File: config.mk
export PLATFORM = ihp-sg13g2
export DESIGN_NAME = regfile_scoreboard_flat
export DESIGN_NICKNAME = d
export VERILOG_FILES = /design/src/rtl/regfile_pkg.sv /design/src/rtl/regfile_scoreboard_if.sv /design/src/rtl/regfile_scoreboard_sb_counter.sv /design/src/rtl/regfile_scoreboard.sv /design/src/flat_wrapper.sv
export SDC_FILE = /design/constraint.sdc
export NUM_CORES = 2
export LEC_CHECK = 0
export ABC_AREA = 1
export BUFFER_PORTS_ARGS = -buffer_cell sg13g2_buf_1
export CAP_MARGIN = 20
export CORE_MARGIN = 17
export CORE_UTILIZATION = 64
export CTS_BUF_LIST = sg13g2_buf_2
export DETAILED_ROUTE_END_ITERATION = 10
export PLACE_DENSITY = 0.84
export SYNTH_ARGS = -nofsm -noshare
export SYNTH_HDL_FRONTEND = slang
export SYNTH_SLANG_ARGS = --single-unit
File: constraint.sdc
create_clock -name clk -period 2.5 [get_ports clk]
set_input_delay 0.625 -clock clk [delete_from_list [all_inputs] [get_ports clk]]
set_output_delay 0.625 -clock clk [all_outputs]
set_load 0.01 [all_outputs]
File: src/rtl/regfile_pkg.sv
// Shared types for the integer register file and its pending-write scoreboard.
package regfile_pkg;

  localparam int unsigned XLEN_DEF  = 32;
  localparam int unsigned CNT_W_DEF = 2;
  localparam int unsigned CNT_MAX   = (1 << CNT_W_DEF) - 1;

  typedef logic [4:0]          reg_idx_t;
  typedef logic [XLEN_DEF-1:0] xlen_t;

  typedef struct packed {
    logic     wb_en;
    reg_idx_t wb_rd;
    xlen_t    wb_data;
  } rf_wr_t;

endpackage

File: src/rtl/regfile_scoreboard_if.sv
// Decode/write-back side bundle of the register file: WB port, two read ports, issue port.
interface regfile_scoreboard_if
  import regfile_pkg::*;
#(
  parameter int unsigned XLEN = 32
);
  logic            wb_en;
  reg_idx_t        wb_rd;
  logic [XLEN-1:0] wb_data;
  reg_idx_t        rs1_addr;
  reg_idx_t        rs2_addr;
  logic            rs1_used;
  logic            rs2_used;
  logic            iss_valid;
  logic            iss_wb;
  reg_idx_t        iss_rd;
  logic [XLEN-1:0] rs1_data;
  logic [XLEN-1:0] rs2_data;
  logic            stall;
  logic            sb_err;

  modport master (
    output wb_en, wb_rd, wb_data, rs1_addr, rs2_addr, rs1_used, rs2_used,
           iss_valid, iss_wb, iss_rd,
    input  rs1_data, rs2_data, stall, sb_err
  );

  modport slave (
    input  wb_en, wb_rd, wb_data, rs1_addr, rs2_addr, rs1_used, rs2_used,
           iss_valid, iss_wb, iss_rd,
    output rs1_data, rs2_data, stall, sb_err
  );
endinterface

File: src/rtl/regfile_scoreboard_sb_counter.sv
// Per-register pending-writer counter; inc and dec together leave it unchanged.
module sb_counter
  import regfile_pkg::*;
#(
  parameter int unsigned CNT_W = CNT_W_DEF
) (
  input  logic             clk,
  input  logic             arst_n,
  input  logic             inc_i,
  input  logic             dec_i,
  output logic [CNT_W-1:0] cnt_o,
  output logic             zero_o,
  output logic             full_o
);

  logic [CNT_W-1:0] cnt_q, cnt_d;

  always_comb begin
    cnt_d = cnt_q;
    if (inc_i && !dec_i)      cnt_d = cnt_q + CNT_W'(1);
    else if (dec_i && !inc_i) cnt_d = cnt_q - CNT_W'(1);
  end

  always_ff @(posedge clk or negedge arst_n) begin
    if (!arst_n) cnt_q <= '0;
    else         cnt_q <= cnt_d;
  end

  assign cnt_o  = cnt_q;
  assign zero_o = (cnt_q == '0);
  assign full_o = &cnt_q;

endmodule

File: src/rtl/regfile_scoreboard.sv
// Register file x0..x(NREGS-1) with write-through bypass and a pending-write scoreboard.
module regfile_scoreboard
  import regfile_pkg::*;
#(
  parameter int unsigned XLEN  = XLEN_DEF,
  parameter int unsigned NREGS = 32,
  parameter int unsigned CNT_W = CNT_W_DEF
) (
  input  logic                 clk,
  input  logic                 arst_n,
  regfile_scoreboard_if.slave  bus
);

  logic [XLEN-1:0]  regs_q [NREGS];
  logic [CNT_W-1:0] cnt    [NREGS];
  logic             zero_v [NREGS];
  logic             full_v [NREGS];
  logic             hz1, hz2, full, acc;
  logic             sb_err_q, sb_err_d;

  // x0 never has producers in flight
  assign cnt[0]    = '0;
  assign zero_v[0] = 1'b1;
  assign full_v[0] = 1'b0;

  for (genvar r = 1; r < NREGS; r++) begin : g_cnt
    logic inc, dec;
    assign inc = acc && (bus.iss_rd == reg_idx_t'(r));
    assign dec = bus.wb_en && (bus.wb_rd == reg_idx_t'(r)) && !zero_v[r];
    sb_counter #(.CNT_W(CNT_W)) u_cnt (
      .clk    (clk),
      .arst_n (arst_n),
      .inc_i  (inc),
      .dec_i  (dec),
      .cnt_o  (cnt[r]),
      .zero_o (zero_v[r]),
      .full_o (full_v[r])
    );
  end

  // A source stops waiting the cycle its last producer retires; the bypass carries the value.
  assign hz1 = bus.rs1_used && (bus.rs1_addr != '0) && !zero_v[bus.rs1_addr]
            && !(bus.wb_en && (bus.wb_rd == bus.rs1_addr) && (cnt[bus.rs1_addr] == CNT_W'(1)));
  assign hz2 = bus.rs2_used && (bus.rs2_addr != '0) && !zero_v[bus.rs2_addr]
            && !(bus.wb_en && (bus.wb_rd == bus.rs2_addr) && (cnt[bus.rs2_addr] == CNT_W'(1)));
  assign full = bus.iss_wb && (bus.iss_rd != '0) && full_v[bus.iss_rd]
             && !(bus.wb_en && (bus.wb_rd == bus.iss_rd));

  assign bus.stall = bus.iss_valid && (hz1 || hz2 || full);
  assign acc       = bus.iss_valid && !bus.stall && bus.iss_wb && (bus.iss_rd != '0);

  assign bus.rs1_data = (bus.rs1_addr == '0) ? '0 :
                        (bus.wb_en && (bus.wb_rd == bus.rs1_addr)) ? bus.wb_data :
                        regs_q[bus.rs1_addr];
  assign bus.rs2_data = (bus.rs2_addr == '0) ? '0 :
                        (bus.wb_en && (bus.wb_rd == bus.rs2_addr)) ? bus.wb_data :
                        regs_q[bus.rs2_addr];

  assign sb_err_d   = sb_err_q || (bus.wb_en && (bus.wb_rd != '0) && zero_v[bus.wb_rd]);
  assign bus.sb_err = sb_err_q;

  always_ff @(posedge clk or negedge arst_n) begin
    if (!arst_n) begin
      for (int unsigned i = 0; i < NREGS; i++) regs_q[i] <= '0;
      sb_err_q <= 1'b0;
    end else begin
      if (bus.wb_en && (bus.wb_rd != '0)) regs_q[bus.wb_rd] <= bus.wb_data;
      sb_err_q <= sb_err_d;
    end
  end

endmodule

File: src/flat_wrapper.sv
// flat-port wrapper written by rule: the top's interface ports become plain ports
module regfile_scoreboard_flat import regfile_pkg::*;
#(
  parameter int unsigned XLEN  = XLEN_DEF,
  parameter int unsigned NREGS = 32,
  parameter int unsigned CNT_W = CNT_W_DEF
)
  (clk, arst_n, bus_wb_en, bus_wb_rd, bus_wb_data, bus_rs1_addr, bus_rs2_addr, bus_rs1_used, bus_rs2_used, bus_iss_valid, bus_iss_wb, bus_iss_rd, bus_rs1_data, bus_rs2_data, bus_stall, bus_sb_err);
  regfile_scoreboard_if #(.XLEN(XLEN)) bus_i ();
  input  logic clk;
  input  logic arst_n;
  input wire logic [$bits(bus_i.wb_en)-1:0] bus_wb_en;
  input wire logic [$bits(bus_i.wb_rd)-1:0] bus_wb_rd;
  input wire logic [$bits(bus_i.wb_data)-1:0] bus_wb_data;
  input wire logic [$bits(bus_i.rs1_addr)-1:0] bus_rs1_addr;
  input wire logic [$bits(bus_i.rs2_addr)-1:0] bus_rs2_addr;
  input wire logic [$bits(bus_i.rs1_used)-1:0] bus_rs1_used;
  input wire logic [$bits(bus_i.rs2_used)-1:0] bus_rs2_used;
  input wire logic [$bits(bus_i.iss_valid)-1:0] bus_iss_valid;
  input wire logic [$bits(bus_i.iss_wb)-1:0] bus_iss_wb;
  input wire logic [$bits(bus_i.iss_rd)-1:0] bus_iss_rd;
  output wire logic [$bits(bus_i.rs1_data)-1:0] bus_rs1_data;
  output wire logic [$bits(bus_i.rs2_data)-1:0] bus_rs2_data;
  output wire logic [$bits(bus_i.stall)-1:0] bus_stall;
  output wire logic [$bits(bus_i.sb_err)-1:0] bus_sb_err;
  assign bus_i.wb_en = bus_wb_en;
  assign bus_i.wb_rd = bus_wb_rd;
  assign bus_i.wb_data = bus_wb_data;
  assign bus_i.rs1_addr = bus_rs1_addr;
  assign bus_i.rs2_addr = bus_rs2_addr;
  assign bus_i.rs1_used = bus_rs1_used;
  assign bus_i.rs2_used = bus_rs2_used;
  assign bus_i.iss_valid = bus_iss_valid;
  assign bus_i.iss_wb = bus_iss_wb;
  assign bus_i.iss_rd = bus_iss_rd;
  assign bus_rs1_data = bus_i.rs1_data;
  assign bus_rs2_data = bus_i.rs2_data;
  assign bus_stall = bus_i.stall;
  assign bus_sb_err = bus_i.sb_err;
  regfile_scoreboard #(.XLEN(XLEN), .NREGS(NREGS), .CNT_W(CNT_W)) u_core (.clk(clk), .arst_n(arst_n), .bus(bus_i));
endmodule
==> results.py <==
metrics = {
    "clock_tree": {
        "clock_path_buffers": 4,
        "clk_latency_ns": 0.84,
        "cts_tree": "done",
        "clk_pin_slew_ns": 0.07,
        "h-tree-depth": 6,
        "cts_buffers": 328,
        "clock-sinks": 1055,
        "cts-root-buf": "buf_2",
    },
    "layout": {
        "syn_to_final_growth_pct": 24.5,
        "fin_area_um2": 140000,
        "n_fill_cell": 5928,
        "final_nets": 9880,
        "drive_gt1_frac": 0.210,
        "multiInputGateArea_um2": 52800,
        "regArea_um2": 52000,
    },
    "floorplanning": {
        "die_w_um": 453,
        "num_io_pins": 125,
        "fp-row-count": 110,
        "tap_cells": 0,
        "coreArea_um2": 174000,
        "die_area_um2": 205000,
        "initial_core_util": 0.645,
        "die_h_um": 453,
    },
    "global_route": {
        "antenna_found_initial": 7,
        "grt_pass1_vias": 68100,
        "grt_overflow": 0,
        "grt_max_degree": 17,
        "grt_usage": 0.232,
        "grt_first_pass_wirelength_um": 549000,
    },
    "route": {
        "drt_wl_total_um": 410000,
        "first_iter_violations": 12400,
        "via_per_inst": 7.95,
        "antenna_left": 0,
        "firstDrtPassIters": 6,
        "drc_errors": 0,
        "wl_per_cell_um": 41.2,
        "vias": 79200,
    },
    "worst_setup_path": {
        "crit_path_frequent_cell": "buf_1",
        "cp.required_ns": 3.22,
        "slowest_delay_ns": 0.22,
        "cp_slowest_cell": "dfrbpq_2",
        "critPathArrivalTime_ns": 3.64,
        "cp.buffers_inverters": 31,
        "crit_path_start_kind": "flip-flop",
        "crit_fanout": 3,
        "cpLargestDelayFamily": "buffers and inverters",
        "end_kind": "flip-flop",
        "crit_type": "flip-flop to flip-flop",
    },
    "timing": {
        "fin_skew_ns": 0.0428,
        "final.min_clock_period_ns": 2.92,
        "finalMaxSlewViolations": 0,
        "tns_ns": -12.27,
        "worstMarginPinSlew_ns": 0.484,
        "layout_setup_ws_ns": -0.425,
        "setup_viol": 66,
        "drv_fanout": 1,
        "hold_viol_final": 0,
        "grt_setup_unrepaired": "yes",
        "max-slew-margin-rel": 0.807,
        "max_freq_mhz": 342,
        "whs_ns": 0.144,
        "fin_crit_sh": 1.17,
    },
    "yosys": {
        "yosysTopAreaCellShare": 0.461,
        "yosys-top-cells-area": "dfrbpq_1 (46%), o21ai_1 (14%), nand2_1 (10%), a21oi_1 (5.4%), buf_1 (4.8%)",
        "synth_flop_cell": "dfrbpq_1",
        "yosysSeqAreaShare": 0.461,
        "ys_warn_count": 1,
        "synth_seq_cells": 1055,
        "ys_types": 36,
        "netlist_instances": 8190,
        "syn_area_per_cell_um2": 13.7,
        "yosysTopAreaCell": "dfrbpq_1",
        "syn_nets": 8249,
        "syn-cell-area_um2": 112000,
    },
    "power": {
        "ir_worst_vdd_uv": 10000,
        "power.internal_mw": 33.7,
        "comb_power_share": 0.205,
        "cellPowerDensity_nw_per_um2": 333,
        "power_leakage_nw": 3470,
        "seq_power_share": 0.627,
        "switching_power_mw": 12.7,
        "p_clk_frac": 0.168,
        "netSwitchingFraction": 0.273,
    },
    "outcome": {
        "violations": "max-fanout violations, negative setup slack",
        "status": "complete, but fails checks",
    },
    "placement": {
        "port_buffers": 124,
        "dpl.hpwl_um": 275000,
        "gp_congestion": 0.617,
        "placed_area_um2": 127000,
    },
    "flow_run": {
        "max_cap_violations": 0,
    },
    "hold_path": {
        "hp-class": "primary input to flip-flop",
    },
}
[power groups by stage]
| stage | Clock (mW) | Combinational, mW | Sequential (mW) |
|---|---|---|---|
| global placement | 0 | 7.26 | 28.9 |
| detailed placement | 0 | 7.59 | 29.0 |
| CTS | 7.18 | 8.28 | 28.8 |
| global route | 8.17 | 9.99 | 29.2 |
| finish | 7.81 | 9.52 | 29.1 |
| floorplan | 0 | 4.92 | 28.3 |
[per-layer routing]
metal,track usage,wire length (um),share of wire,up-vias
Metal2,0.507,147000,0.36,35600
Metal5,0.00979,10300,0.025,-
Metal4,0.0860,91600,0.22,1085
Metal1,-,-,-,32000
Metal3,0.348,161000,0.39,10500
[cell usage in the layout (no fill, tap or decap), types with 21 or more instances in the layout]
master	synthesis	routed
o21ai_1	1674	1674
nand2_1	1610	1584
buf_1	739	1116
dfrbpq_1	1055	860
buf_2	67	727
inv_1	478	515
a21oi_1	666	488
a22oi_1	416	416
buf_8	27	350
nor2_1	374	330
nand3_1	279	279
nand2b_1	253	237
dfrbpq_2	0	195
a21oi_2	3	181
buf_4	19	163
buf_16	5	118
a21o_1	100	99
nor3_1	133	89
nor2_2	35	79
inv_2	6	70
nand4_1	61	61
nand2_2	27	53
nor4_2	0	52
nor3_2	2	46
a221oi_1	25	25
inv_4	7	22
dlygate4sd3_1	0	21
[area by class of cell]
type / instances / area share
clock inverter: 120 / 0.00491
sequential: 1055 / 0.373
antenna: 5 / 0.000195
inverter: 495 / 0.0220
clock buffer: 337 / 0.0219
timing repair buffer: 2158 / 0.200
multi-input combinational: 5783 / 0.378
[logic make-up (layout without fill, tap and decap cells)]
kind of cell,Yosys count,count (layout),share of synthesized area
and+or+nand+nor,2893,2893,0.206
AOI/OAI and AO/OA,2884,2884,0.244
xor gates and xnor gates,6,6,0.000776
other,0,5,0
buffers and inverters,1352,3110,0.0883
DFF,1055,1055,0.461
[cells in the mapped netlist (all sizes together) (3+ instances only)]
cell type and number:
nor2 409, nand4 61, nand3b 16, a221oi 25, nor3 135, a21o 100
o21ai 1674, xnor2 3, nor4 60, nor2b 21, a21oi 669, nand2b 253
nand2 1637, and2 3, buf 857, a22oi 416, xor2 3, nand3 279
or2 14, dfrbpq 1055, inv 495
[sequential cells by signal (all words and copies together), names as in the netlist]
name                      cells
u_core.regs_q               992
u_core.g_cnt.u_cnt.cnt_o     62
u_core.bus.sb_err             1
[worst paths after layout]
kind	start	slack, ns	cells after the start	end
min in group asynchronous	arst_n	0.39	2	u_core.regs_q[255]
max in group asynchronous	arst_n	1.40	5	u_core.regs_q[834]
worst min register to register	u_core.bus.sb_err	0.29	1	u_core.bus.sb_err
worst max register to register	u_core.regs_q[738]	-0.42	33	u_core.regs_q[738]
worst min-delay path	bus_wb_data[18]	0.14	3	u_core.regs_q[754]
worst max-delay path	u_core.regs_q[738]	-0.42	33	u_core.regs_q[738]
[what timing repair did]
| item | 4_1_cts | 5_1_grt |
|---|---|---|
| hold buffers | 3 | 18 |
| hold endpoints to repair | 4 | 30 |
| resized for setup | 710 | 395 |
| pin swaps | 269 | 309 |
| setup buffers | 150 | 128 |
| endpoints found under the setup margin | 65 | 65 |
[per-stage QoR]
step / power, mW / cells / setup slack, ns / util
floorplan: 33.2 / 8190 / 0.0273 / -
global placement: 36.2 / 9219 / -0.544 / 0.730
detailed placement: 36.6 / 9222 / -0.833 / 0.730
CTS: 44.2 / 9811 / -0.241 / 0.787
global route: 47.4 / 9951 / -0.533 / 0.803
finish: 46.4 / 9953 / -0.425 / 0.803
[tightest hold or removal path, stage by stage]
cell	delay, ns
buf_1	0.16
nand2_1	0.08
o21ai_1	0.06
Note: power is estimated with default switching activity, not from simulation.
